$ cat src/rtl/serial_add_seq.sv
// serial_add_seq: bit-serial add/subtract sequencer driving one shared external
// full-adder cell, LSB first. A result is ready WIDTH cycles after the accept edge
// and is held on a valid/ready handshake until the consumer takes it.
// Ports:
//   CLK, RST                  clock and async active-high reset
//   START, A_IN, B_IN, SUB,   request (accepted when IN_READY=1), operands,
//   CI_IN, IN_READY           subtract select, carry-in, idle indicator
//   ABORT                     synchronous abort of the operation in RUN or DONE
//   FA_A, FA_B, FA_CI         inputs of the shared full adder (register-driven)
//   FA_S, FA_CO               outputs of the shared full adder
//   RES_VALID, RES_READY      result handshake
//   SUM, CO_OUT, OVF          result, carry out of the MSB, signed overflow
//   BUSY                      high while bits are being processed
module serial_add_seq #(
  parameter int WIDTH = 16
) (
  input  logic             CLK,
  input  logic             RST,
  input  logic             START,
  input  logic [WIDTH-1:0] A_IN,
  input  logic [WIDTH-1:0] B_IN,
  input  logic             SUB,
  input  logic             CI_IN,
  input  logic             ABORT,
  output logic             IN_READY,
  output logic             FA_A,
  output logic             FA_B,
  output logic             FA_CI,
  input  logic             FA_S,
  input  logic             FA_CO,
  output logic             RES_VALID,
  input  logic             RES_READY,
  output logic [WIDTH-1:0] SUM,
  output logic             CO_OUT,
  output logic             OVF,
  output logic             BUSY
);

  localparam int CW = (WIDTH > 1) ? $clog2(WIDTH) : 1;

  typedef enum logic [1:0] {
    IDLE = 2'd0,
    RUN  = 2'd1,
    DONE = 2'd2
  } state_t;

  state_t           state;
  state_t           state_nxt;

  logic [WIDTH-1:0] a_sh;
  logic [WIDTH-1:0] b_sh;
  logic [WIDTH-1:0] sum_sh;
  logic [WIDTH-1:0] sum_q;
  logic [WIDTH-1:0] sum_shift;
  logic             carry;
  logic             co_q;
  logic             ovf_q;
  logic [CW-1:0]    cnt;
  logic             last_bit;

  assign last_bit = (cnt == CW'(WIDTH - 1));

  // New sum bit enters at the MSB; the oldest bit drops off the bottom.
  assign sum_shift = WIDTH'({FA_S, sum_sh} >> 1);

  // State register.
  always_ff @(posedge CLK or posedge RST) begin
    if (RST) begin
      state <= IDLE;
    end else begin
      state <= state_nxt;
    end
  end

  // Next state and outputs. ABORT wins over completion and over RES_READY.
  always_comb begin
    state_nxt = state;
    IN_READY  = 1'b0;
    BUSY      = 1'b0;
    RES_VALID = 1'b0;
    FA_A      = 1'b0;
    FA_B      = 1'b0;
    FA_CI     = 1'b0;
    case (state)
      IDLE: begin
        IN_READY = 1'b1;
        if (START) state_nxt = RUN;
      end
      RUN: begin
        BUSY  = 1'b1;
        // Adder inputs come straight from registers: no path from FA_S/FA_CO.
        FA_A  = a_sh[0];
        FA_B  = b_sh[0];
        FA_CI = carry;
        if (ABORT)         state_nxt = IDLE;
        else if (last_bit) state_nxt = DONE;
      end
      DONE: begin
        RES_VALID = 1'b1;
        if (ABORT || RES_READY) state_nxt = IDLE;
      end
      default: state_nxt = IDLE;
    endcase
  end

  // Datapath. The result registers are separate from the working shift
  // register so SUM/CO_OUT/OVF stay put while a new operation is running.
  always_ff @(posedge CLK or posedge RST) begin
    if (RST) begin
      a_sh   <= '0;
      b_sh   <= '0;
      sum_sh <= '0;
      sum_q  <= '0;
      carry  <= 1'b0;
      co_q   <= 1'b0;
      ovf_q  <= 1'b0;
      cnt    <= '0;
    end else begin
      case (state)
        IDLE: begin
          if (START) begin
            a_sh  <= A_IN;
            // Subtract as A + ~B + 1: invert B and fold the +1 into the carry.
            b_sh  <= SUB ? ~B_IN : B_IN;
            carry <= CI_IN ^ SUB;
            cnt   <= '0;
          end
        end
        RUN: begin
          if (!ABORT) begin
            sum_sh <= sum_shift;
            a_sh   <= a_sh >> 1;
            b_sh   <= b_sh >> 1;
            carry  <= FA_CO;
            if (last_bit) begin
              sum_q <= sum_shift;
              co_q  <= FA_CO;
              // carry here is the carry into the MSB.
              ovf_q <= carry ^ FA_CO;
            end else begin
              cnt <= cnt + CW'(1);
            end
          end
        end
        default: ;
      endcase
    end
  end

  assign SUM    = sum_q;
  assign CO_OUT = co_q;
  assign OVF    = ovf_q;

endmodule

$ cat config.mk
export PLATFORM = ihp-sg13g2
export DESIGN_NAME = serial_add_seq
export DESIGN_NICKNAME = d
export VERILOG_FILES = /design/src/rtl/serial_add_seq.sv
export SDC_FILE = /design/constraint.sdc
export NUM_CORES = 1
export LEC_CHECK = 0
export BUFFER_PORTS_ARGS = -buffer_cell sg13g2_buf_2
export CAP_MARGIN = 0
export CORE_AREA = 25 25 132 135
export DETAILED_ROUTE_END_ITERATION = 6
export DIE_AREA = 0 0 157 160
export PLACE_DENSITY = 0.87
export SYNTH_ARGS = -nofsm -noshare
export SYNTH_HDL_FRONTEND = slang
export SYNTH_SLANG_ARGS = --single-unit
$ cat constraint.sdc
create_clock -name CLK -period 2.63 [get_ports CLK]
set_input_delay 0.526 -clock CLK [delete_from_list [all_inputs] [get_ports CLK]]
set_output_delay 0.526 -clock CLK [all_outputs]
set_load 0.01 [all_outputs]
# After elaboration in Yosys (flattened, before gate mapping)
# Cells that the tools add are included.
[classes]
add_sub_neg = 1
multipliers = 0
div_mod_pow = 0
order_cmp = 0
n_eq_ne = 8
shift = 0
mux = 25
bitwise_logic = 4
n_reduce_logical = 8
[ops]
columns = ["cell", "n"]
rows = [
  ["16-bit 2-to-1 mux", 5],
  ["16-bit case mux with 2 select lines", 2],
  ["16-bit NOT", 1],
  ["4-bit 2-to-1 mux", 3],
  ["3-bit AND reduction", 3],
  ["1-bit 2-to-1 mux", 8],
  ["2-bit 2-to-1 mux", 4],
  ["2-bit != test (second input constant)", 4],
  ["4-bit case mux with 2 select lines", 1],
  ["2-bit case mux with 3 select lines", 1],
  ["4-bit by 1-bit adder with 4-bit output (second input constant)", 1],
  ["4-bit == test (second input constant)", 1],
  ["4-bit AND reduction", 1],
  ["3-bit != test (second input constant)", 1],
  ["2-bit by 1-bit == test with 1-bit output (second input constant)", 1],
  ["2-bit == test (second input constant)", 1],
  ["2-bit zero test", 1],
  ["1-bit case mux with 2 select lines", 1],
  ["2-bit AND reduction", 1],
  ["2-bit nonzero test", 1],
  ["1-bit XOR", 2],
  ["1-bit logical OR", 1],
  ["1-bit NOT", 1],
]
[word_totals]
register_bits = 73
latch_bits = 0
mem_bits_rw = 0
mem_bits_ro = 0
input_bits = 41
out_inout_bits = 24
word_cells = 55
memories = 0

# Longest topological paths before layout
# Gate-level depths: netlist (run 1).
[logic_depth]
ltp_word = 4
ltp_mapped = 7
depth_no_buf = 5

# Worst setup path before layout (run 1)
# OpenSTA, ideal clock, no wires.
[synth_path]
path_kind = "input port to flip-flop"
startpoint = "input port SUB"
endpoint = "register b_sh[10]"
setup_ps = 123
arrival_ps = 1093
t_required_ps = 2507
setup_slack_ps = 1413
cell_stages = 6
path_buffers = 2
path_cell_list = "buf_2 buf_2 xnor2_1 nor2_1 a21oi_1 o21ai_1"
[synth_between]
elab_chain_cells = 3
[synth_rtl]
columns = ["item", "line_no", "rtl"]
rows = [
  ["from (decl)", "22", "input logic SUB,"],
  ["16-bit 2-to-1 mux", "124", "b_sh <= SUB ? ~B_IN : B_IN;"],
  ["16-bit 2-to-1 mux", "121", "if (START) begin"],
  ["16-bit case mux with 2 select lines", "119", "case (state)"],
  ["to (signal assigned)", "124", ""],
  ["to (signal assigned)", "133", "b_sh <= b_sh >> 1;"],
  ["to (decl)", "51", "logic [WIDTH-1:0] b_sh;"],
]
# Every way passes these cells. The select of a mux whose other input is x is not followed.
# A chain may end at the register's enable or synchronous reset.

# Worst setup path in the final report (run 1)
[layout_path]
startpoint = "register state[0]"
endpoint = "output port FA_CI"
[layout_between]
elab_chain_cells = 2
[layout_rtl]
columns = ["item", "line_no", "rtl"]
rows = [
  ["from (decl)", "47", "state_t state;"],
  ["from (signal assigned)", "71", "state <= state_nxt;"],
  ["2-bit by 1-bit == test with 1-bit output", "84", "case (state)"],
  ["1-bit 2-to-1 mux", "84", ""],
  ["to (decl)", "28", "output logic FA_CI,"],
]
# Every way passes these cells.

==> summary.md, run 1 <==
| Metric | Value |
|---|---|
| Worst Hold Class | reg -> reg |
| Worst setup EP type | output pin |
| RePlAce Congestion | 0.526 |
| RSZ-0062 raised after global routing | no |
| CTS hold repair buffers | 0 |
| Failing checks | fanout limit |
| Max cap viols | 0 |
| Full die area | 0.0251 mm^2 |
| Final hold violations | 0 |
| Well Taps | 0 |
| Placed standard-cell area | 0.00663 mm^2 |
| Area growth syn-to-layout | 16.5% |
| Post-route clock period utilization | 61.0% |
| Placed Instances | 353 |
| Fin cells | 378 |
| Residual DRC count | 0 |
| Layout filler cell count | 557 |
| Setup TNS Final | 0 ns |
| Simple-gate share of the synthesized area | 7.87% |
| Run status | finished with violations |
| Worst vdd ir | 3.21 mV |
| Slew Viols, Final | 0 |
| Diode count | 0 |
| Max-fanout violation count | 1 |
| Root Driver | buf_4 |
| Tmin final | 1.61 ns |
| Site Rows | 28 |
| Setup Fix Bufs, Post-CTS | 0 |
| Sequential fraction of the synthesis area | 58.2% |
| PortBufs | 64 |
| GRT Util Overall | 5.67% |
| Vias | 2,223 |
| Finished Cell Area | 0.00706 mm^2 |
| Initial core utilization | 53.8% |
| FMAX | 623 MHz |
| Primary FF master, synth | dfrbpq_1 |
| Initial antenna violation count | 0 |
| Post-synthesis xor/xnor area fraction | 4.31% |
| First-pass GRT wire length | 15,500 um |
| Starting DRT DRC Count | 126 |
| R2r worst-path depth | 8 |
| Slew margin rel. | 83.8% |
| Synth Area per Inst | 22.1 um^2 |
| Critical Path Source Type | register |
| CP Class | reg -> out |
| Synth Register Bits | 72 |
| Clock Skews | 0.00289 ns |
| First-pass DRT Iterations | 4 |
| Post-synthesis compound-gate area fraction | 6.49% |
| Synthesized area | 0.00607 mm^2 |
| Leak | 310 nW |
| ANT nets after route | 0 |
| Number of cells upsized or downsized after cts | 0 |
| CTS clk-pin slew, worst paths | 0.03 ns |
| Yosys cell types | 27 |
| Boundary Pins | 65 |
| Share of layout cells above drive strength 1 | 22.8% |
| Worst path arrival time | 1.08 ns |
| Htree depth | 4 |
| Average wire per standard cell | 26.3 um |
| Aggregate global routing overflow | 0 |
| Die Height | 160 um |
| Largest net degree at the start of global routing | 17 |
| Core ar. | 0.0113 mm^2 |
| TritonCTS clock tree | built |
| Hold Path Cell Cnt | 2 |
| Slew @ Worst Pin | 0.406 ns |
| Post-Syn Instances | 274 |
| Syn_nets | 315 |
| Final Net Count | 413 |
| Dpl hpwl | 7860 um |
| YS warnings | 1 |
| Power density over cell area | 450 mW/mm^2 |
| CTS buffer count | 17 |
| Clock Latency Late Sink | 0.33 ns |
| Die width | 157 um |
| CP max FO | 8 |
| CP required | 2.10 ns |
| Via-per-instance ratio | 5.88 |
| Worst hold margin | 0.283 ns |
| Vias in the first global route | 2,358 |
| Max Buffers Root-to-Sink | 2 |
| Setup violators final | 0 |
| CTS Sinks | 72 |
| Main combinational cell family by area after synthesis | multiplexers |
| Design Power | 3.18 mW |
| Final WL | 9950 um |
| Mux cell area share after synthesis | 18.5% |
[cell usage in the layout, fill, tap and decap left out]
cell type  synthesis  final
a21o_1             2      2
a21oi_1           19     19
a22oi_1            3      3
and2_1             3      3
buf_1              4     31
buf_2              6     65
buf_4              2      1
buf_8              4     16
dfrbpq_1          72     72
inv_1              4     12
inv_2              1      1
mux2_1            62     62
nand2_1           21     21
nand2b_1           1      1
nand2b_2           1      1
nand3_1            3      3
nand3b_1           1      1
nor2_1            20     20
nor2_2             1      1
nor2b_1            2      2
nor3_1             2      2
nor4_1             1      1
nor4_2             1      1
o21ai_1           18     18
or2_1              1      1
xnor2_1           18     18
[final cells by class]
cell class	count	area (um^2)	area share, %
multi-input cells	180	2260	32.0
repair buffers	96	815	11.5
clock inverters	8	43.5	0.616
inverters	5	29.0	0.411
flip-flops and latches	72	3530	49.9
clock buffers	17	392	5.55
[metal layers]
layer | wire length [um] | GRT usage, % | vias up
Metal1 | - | - | 1198
Metal2 | 5280 | 13.9 | 990
Metal3 | 4530 | 9.21 | 33
Metal4 | 119 | 0 | 2
Metal5 | 18 | 0 | -
[report_power, final]
part           internal [mW]  switching (mW)
Sequential              1.89           0.124
Clock                  0.466           0.285
Combinational          0.239           0.169
[registers in the layout (all words and copies together), names as in the netlist]
register and cells:
SUM 16, a_sh 16, b_sh 16, sum_sh 15, cnt 4, state 2, CO_OUT 1, OVF 1
carry 1
[per-stage QoR]
| stage | util [%] | setup slack [ns] |
|---|---|---|
| 6_report | 62.6 | 1.02 |
| 5_1_grt | 62.6 | 0.932 |
| 4_1_cts | 62.6 | 1.01 |
| 3_5_place_dp | 58.8 | 0.914 |
| 3_3_place_gp | 58.8 | 0.999 |
| 2_1_floorplan | - | 0.642 |
[path summary, 6_finish.rpt]
check / from / to / slack [ns]
min in group asynchronous: RST / SUM[1]$_DFFE_PP0P_ / 0.54
worst min register to register: b_sh[12]$_DFFE_PP0P_ / b_sh[12]$_DFFE_PP0P_ / 0.28
max in group asynchronous: RST / SUM[15]$_DFFE_PP0P_ / 1.50
worst min-delay path: b_sh[12]$_DFFE_PP0P_ / b_sh[12]$_DFFE_PP0P_ / 0.28
worst max register to register: state[0]$_DFFE_PP0P_ / b_sh[15]$_DFFE_PP0P_ / 1.07
worst max-delay path: state[0]$_DFFE_PP0P_ / FA_CI / 1.02
[worst max-delay path, stage by stage, from the launching register on]
cell      delay [ns]
dfrbpq_1        0.26
nand2b_2        0.15
inv_2           0.13
and2_1          0.12
buf_2           0.09
[synth_stat cells, types with 2 or more instances]
master | instances | area [um^2]
xnor2_1 | 18 | 261
inv_1 | 4 | 21.8
buf_2 | 6 | 54.4
buf_4 | 2 | 29.0
a22oi_1 | 3 | 32.5
a21o_1 | 2 | 25.4
mux2_1 | 62 | 1120
o21ai_1 | 18 | 163
nor3_1 | 2 | 18.1
nand2_1 | 21 | 152
nor2_1 | 20 | 145
and2_1 | 3 | 27.2
buf_1 | 4 | 29.0
nor2b_1 | 2 | 18.1
dfrbpq_1 | 72 | 3530
a21oi_1 | 19 | 172
buf_8 | 4 | 94.3
nand3_1 | 3 | 27.2
[cell families after synthesis]
kind of cell           after synthesis
AO/OA/AOI/OAI                       42
buffers and inverters               22
flip-flops                          72
XOR/XNOR                            18
AND/OR/NAND/NOR                     58
multiplexers                        62
No activity file was read; power rests on OpenSTA's default activity.
==> inputs of run 2 (changes only) <==
==> constraint.sdc (replaced) <==
create_clock -name CLK -period 1.6 [get_ports CLK]
set_input_delay 0.32 -clock CLK [delete_from_list [all_inputs] [get_ports CLK]]
set_output_delay 0.32 -clock CLK [all_outputs]
set_load 0.01 [all_outputs]
==> run 2 against run 1 <==
  * The flow still finishes with violations (fanout limit)
  * Critical path depth grew 4
  * Final area rose by 1.2%
  * Critical endpoint is now b_sh[14]$_DFFE_PP0P_
  * Flip-flop and latch count stayed put
==> summary.md, run 2 (synthesis gave the netlist of run 1 again) <==
| Metric | Value |
|---|---|
| Start of the worst register-to-register path | state[0]$_DFFE_PP0P_ |
| Min-Delay Startpoint | START |
| Share of layout cells above drive strength 1 | 23.8% |
| Boundary Pins | 65 |
| Number of cells upsized or downsized after cts | 0 |
| DP Worst Slack | 0.279 ns |
| Initial antenna violation count | 0 |
| Worst setup EP type | register |
| CTS hold repair buffers | 0 |
| CP max FO | 8 |
| Slew margin rel. | 87.0% |
| Die width | 157 um |
| Int Pwr | 4.28 mW |
| Leak | 312 nW |
| Root Driver | buf_4 |
| Vias in the first global route | 2,355 |
| Metal2 Wirelength | 5190 um |
| Crit-path cells | buf_1 > buf_1 > buf_1 > buf_1 > buf_1 > nor2_1 > a21oi_1 > o21ai_1 |
| Clock power frac | 23.7% |
| CP required | 1.81 ns |
| Setup violators final | 0 |
| Initial core utilization | 53.8% |
| Worst vdd ir | 7.84 mV |
| Final WL | 9770 um |
| Residual DRC count | 0 |
| Final worst setup slack | 0.242 ns |
| RePlAce Congestion | 0.529 |
| Largest net degree at the start of global routing | 17 |
| Sequential Power Share | 63.3% |
| CP Class | reg -> reg |
| Diode count | 0 |
| First-pass DRT Iterations | 4 |
| Critical Path Source Type | register |
| Final Net Count | 422 |
| Worst stage delay on the critical path | 0.23 ns |
| First-pass GRT wire length | 15,400 um |
| Well Taps | 0 |
| Setup Fix Bufs, Post-CTS | 0 |
| Worst path slowest cell | dfrbpq_1 |
| Multi-input gate area | 0.00226 mm^2 |
| Sw Pwr | 0.951 mW |
| Register area | 0.00353 mm^2 |
| R2r worst-path depth | 8 |
| Worst Hold Class | in -> reg |
| CTS buffer count | 17 |
| Dpl hpwl | 7670 um |
| GRT Util Overall | 5.60% |
| Layout filler cell count | 520 |
| CTS Sinks | 72 |
| Average wire per standard cell | 25.2 um |
| Die Height | 160 um |
| CTS clk-pin slew, worst paths | 0.03 ns |
| FMAX | 736 MHz |
| Core ar. | 0.0113 mm^2 |
| Area growth syn-to-layout | 17.9% |
| Site Rows | 28 |
| Htree depth | 4 |
| DR WL Metal4 | 91 um |
| PortBufs | 64 |
| Max-fanout violation count | 1 |
| Hold EP | cnt[3]$_DFFE_PP0P_ |
| Final hold violations | 0 |
| Clock Skews | 0.00323 ns |
| Post-route clock period utilization | 84.9% |
| TritonCTS clock tree | built |
| RR Endpoint | b_sh[14]$_DFFE_PP0P_ |
| Max Buffers Root-to-Sink | 2 |
| Slew Viols, Final | 0 |
| Hold Path Cell Cnt | 2 |
| Commonest non-fill, non-tap cells in the layout | 72 x dfrbpq_1, 68 x buf_2, 62 x mux2_1, 35 x buf_1, 21 x nand2_1 |
| Slew @ Worst Pin | 0.327 ns |
| Tmin final | 1.36 ns |
| Full die area | 0.0251 mm^2 |
| Via-per-instance ratio | 5.71 |
| Setup TNS Final | 0 ns |
| Max cap viols | 0 |
| R2R setup slack | 0.24 ns |
| Worst path arrival time | 1.57 ns |
| Run status | finished with violations |
| Vias | 2,210 |
| Aggregate global routing overflow | 0 |
| Starting DRT DRC Count | 112 |
| Failing checks | fanout limit |
| Clock Latency Late Sink | 0.33 ns |
| Top cell by count, worst path | buf_1 |
| Sw frac | 18.2% |
| Most common cell after layout, fill and taps aside | dfrbpq_1 |
| ANT nets after route | 0 |
| DR WL Metal3 | 4490 um |
| Comb power frac | 13.0% |
| RSZ-0062 raised after global routing | no |
| Power density over cell area | 732 mW/mm^2 |
## run 2: worst max-delay path by stage
stage	from	endpoint	slack [ns]	cells after the start
2_1_floorplan	RST	CO_OUT$_DFFE_PP0P_	0.45	1
3_3_place_gp	state[0]$_DFFE_PP0P_	a_sh[6]$_DFFE_PP0P_	0.30	6
3_5_place_dp	state[0]$_DFFE_PP0P_	b_sh[14]$_DFFE_PP0P_	0.28	8
4_1_cts	state[0]$_DFFE_PP0P_	FA_CI	0.26	4
5_1_grt	state[0]$_DFFE_PP0P_	b_sh[14]$_DFFE_PP0P_	0.15	8
6_report	state[0]$_DFFE_PP0P_	b_sh[14]$_DFFE_PP0P_	0.24	8
## run 2: cell type report
| class | instances | area share, % |
|---|---|---|
| Inverter | 5 | 0.431 |
| Sequential cell | 72 | 49.3 |
| Multi-Input combinational cell | 180 | 31.6 |
| Clock inverter | 8 | 0.609 |
| Timing Repair Buffer | 105 | 12.6 |
| Clock buffer | 17 | 5.48 |
## run 2: routing by layer
layer	global-route usage (%)	part of all wire (%)	vias to the layer above
Metal4	0.0536	0.93	0
Metal5	0	0	-
Metal3	9.21	46	23
Metal2	13.5	53	966
Metal1	-	-	1221
## run 2: critical path: cells and delay by family, from the launching register on
family | cells | cell delay [ns]
buffers and inverters | 5 | 0.80
AND/OR/NAND/NOR | 1 | 0.07
AO/OA/AOI/OAI | 2 | 0.14
flip-flops | 1 | 0.23
## run 2: power by group through the flow
stage	clock (mW)	combinational [mW]	sequential, mW
after floorplan	0	0.550	3.27
after global placement	0	0.652	3.33
after detailed placement	0	0.683	3.34
after CTS	1.27	0.684	3.32
after global routing	1.36	0.754	3.37
final	1.24	0.681	3.31
## run 2: metrics by stage
step / std cells / power [mW] / hold WS, ns / utilization, % / area, um^2
floorplan: 274 / 3.82 / 0.262 / - / 6070
global placement: 362 / 3.98 / 0.270 / 59.5 / 6720
detailed placement: 362 / 4.02 / 0.278 / 59.5 / 6720
CTS: 387 / 5.28 / 0.143 / 63.4 / 7150
global route: 387 / 5.48 / 0.122 / 63.4 / 7150
finish: 387 / 5.23 / 0.154 / 63.4 / 7150
==> inputs of run 3 (changes only) <==
==> constraint.sdc (replaced) <==
create_clock -name CLK -period 1.3 [get_ports CLK]
set_input_delay 0.26 -clock CLK [delete_from_list [all_inputs] [get_ports CLK]]
set_output_delay 0.26 -clock CLK [all_outputs]
set_load 0.01 [all_outputs]
==> run 3 against run 2 <==
  * Count of clock-buffer cells in the layout did not move
  * The run still ends with fanout limit unresolved
  * Register-to-register slack got worse by 0.13 ns
  * Core utilization rose by 0.85 points
  * Worst setup slack got worse by 0.13 ns
  * Global-route usage rose by 0.40 points
  * Final area rose by 1.3%
  * First-iteration DRC count rose by 21%
  * Combinational power rose by 27%
  * Critical path depth fell by 4
  * Largest cell class unchanged
  * Sequential power rose by 23%
  * Clock skew barely moved
==> summary.md, run 3 (synthesis gave the netlist of run 1 again) <==
| Metric | Value |
|---|---|
| First-pass GRT wire length | 16,700 um |
| Worst vdd ir | 11.5 mV |
| Power density over cell area | 893 mW/mm^2 |
| CTS buffer count | 17 |
| Starting DRT DRC Count | 136 |
| Die Height | 160 um |
| CTS hold repair buffers | 0 |
| Slew @ Worst Pin | 0.218 ns |
| Worst path arrival time | 0.93 ns |
| R2r worst-path depth | 6 |
| Clock power frac | 23.6% |
| Fin cells | 395 |
| Site Rows | 28 |
| Share of layout cells above drive strength 1 | 24.6% |
| Average wire per standard cell | 26.4 um |
| Root Driver | buf_4 |
| Slew margin rel. | 91.3% |
| Aggregate global routing overflow | 0 |
| Clock Latency Late Sink | 0.33 ns |
| Tmin final | 1.19 ns |
| Slew Viols, Final | 0 |
| Die width | 157 um |
| Failing checks | fanout limit |
| Full die area | 0.0251 mm^2 |
| Core ar. | 0.0113 mm^2 |
| Leak | 301 nW |
| Initial antenna violation count | 0 |
| Area growth syn-to-layout | 19.5% |
| Diode count | 0 |
| Vias | 2,289 |
| Most common cell after layout, fill and taps aside | dfrbpq_1 |
| Crit-path cells | nand2b_2 > inv_2 > and2_1 > buf_2 |
| RR Endpoint | a_sh[13]$_DFFE_PP0P_ |
| Worst stage delay on the critical path | 0.18 ns |
| Worst setup EP type | output pin |
| Max Buffers Root-to-Sink | 2 |
| Layout filler cell count | 554 |
| Int Pwr | 5.28 mW |
| GRT Util Overall | 6.00% |
| CTS Sinks | 72 |
| Commonest non-fill, non-tap cells in the layout | 71 x dfrbpq_1, 70 x buf_2, 62 x mux2_1, 39 x buf_1, 21 x nand2_1 |
| Final worst setup slack | 0.107 ns |
| DP Worst Slack | 0.0846 ns |
| Critical Path Source Type | register |
| Setup crit end | FA_B |
| Sw frac | 18.4% |
| Clock Skews | 0.00289 ns |
| CP max FO | 7 |
| Vias in the first global route | 2,534 |
| Run status | finished with violations |
| ANT nets after route | 0 |
| CP required | 1.04 ns |
| First-pass DRT Iterations | 4 |
| Placed Instances | 365 |
| Largest net degree at the start of global routing | 17 |
| Setup TNS Final | 0 ns |
| Final Net Count | 430 |
| FMAX | 838 MHz |
| Final hold violations | 0 |
| Final WL | 10,400 um |
| Worst path slowest cell | dfrbpq_1 |
| Post-route clock period utilization | 91.8% |
| Sequential Power Share | 63.1% |
| Htree depth | 4 |
| PortBufs | 64 |
| Residual DRC count | 0 |
| Boundary Pins | 65 |
| Comb power frac | 13.3% |
| Start of the worst register-to-register path | state[1]$_DFFE_PP0P_ |
| Initial core utilization | 53.8% |
| RePlAce Congestion | 0.526 |
| Well Taps | 0 |
| CTS clk-pin slew, worst paths | 0.03 ns |
| TritonCTS clock tree | built |
| Dpl hpwl | 8130 um |
| RSZ-0062 raised after global routing | no |
| CP Class | reg -> out |
| Worst Setup SP | state[1]$_DFFE_PP0P_ |
| Via-per-instance ratio | 5.79 |
| Setup violators final | 0 |
| Max-fanout violation count | 1 |
| Sw Pwr | 1.19 mW |
| Worst Hold Class | in -> reg |
| Multi-input gate area | 0.00226 mm^2 |
| Max cap viols | 0 |
| Register area | 0.00353 mm^2 |
| R2R setup slack | 0.11 ns |
==> run 3: cell count changes in the layout (fill, tap and decap cells not counted), sizes merged <==
| cell | delta |
|---|---|
| buf | +8 |
==> run 3: final cells by class <==
class                      count  area share [%]
timing repair buffer         113            13.7
clock inverter                 8           0.601
multi-input combinational    180            31.1
clock buffer                  17            5.41
sequential                    72            48.7
inverter                       5           0.426
==> run 3: metal layers <==
metal	track usage, %	wire length (um)	vias up
Metal1	-	-	1233
Metal2	15.0	5570	1024
Metal3	9.53	4650	32
Metal4	0	216	0
Metal5	0	0	-
==> run 3: worst min path at each step <==
stage / start / end / slack, ns / cells past startpoint
after CTS: START / cnt[3]$_DFFE_PP0P_ / 0.09 / 2
after detailed placement: b_sh[1]$_DFFE_PP0P_ / b_sh[1]$_DFFE_PP0P_ / 0.28 / 2
after global routing: START / cnt[3]$_DFFE_PP0P_ / 0.09 / 2
after global placement: b_sh[2]$_DFFE_PP0P_ / b_sh[2]$_DFFE_PP0P_ / 0.27 / 2
final: START / cnt[3]$_DFFE_PP0P_ / 0.10 / 2
after floorplan: b_sh[0]$_DFFE_PP0P_ / b_sh[0]$_DFFE_PP0P_ / 0.26 / 2
==> run 3: metrics by stage <==
| step | hold WS (ns) | area, um^2 | power (mW) | utilization [%] |
|---|---|---|---|---|
| floorplan | 0.262 | 6070 | 4.70 | - |
| global placement | 0.272 | 6770 | 4.91 | 60.0 |
| detailed placement | 0.279 | 6770 | 4.98 | 60.0 |
| CTS | 0.0912 | 7220 | 6.53 | 64.0 |
| global route | 0.0899 | 7250 | 6.79 | 64.3 |
| finish | 0.101 | 7250 | 6.47 | 64.3 |
==> run 3: power by group through the flow <==
stage	sequential, mW	clock [mW]	combinational, mW
finish	4.08	1.53	0.863
CTS	4.09	1.56	0.873
detailed placement	4.12	0	0.859
global route	4.15	1.67	0.968
global placement	4.09	0	0.822
floorplan	4.02	0	0.677
==> run 3: repair_timing <==
| item | CTS | global route |
|---|---|---|
| pin swaps | 0 | 2 |
| setup buffers | 2 | 3 |
| resized for setup | 0 | 2 |
| endpoints found under the setup margin | 3 | 22 |
==> run 3: critical path: cells and delay by family, from the launching register on <==
kind,cells,cell delay [ns]
and+or+nand+nor,2,0.24
DFF,1,0.18
buffers and inverters,2,0.18
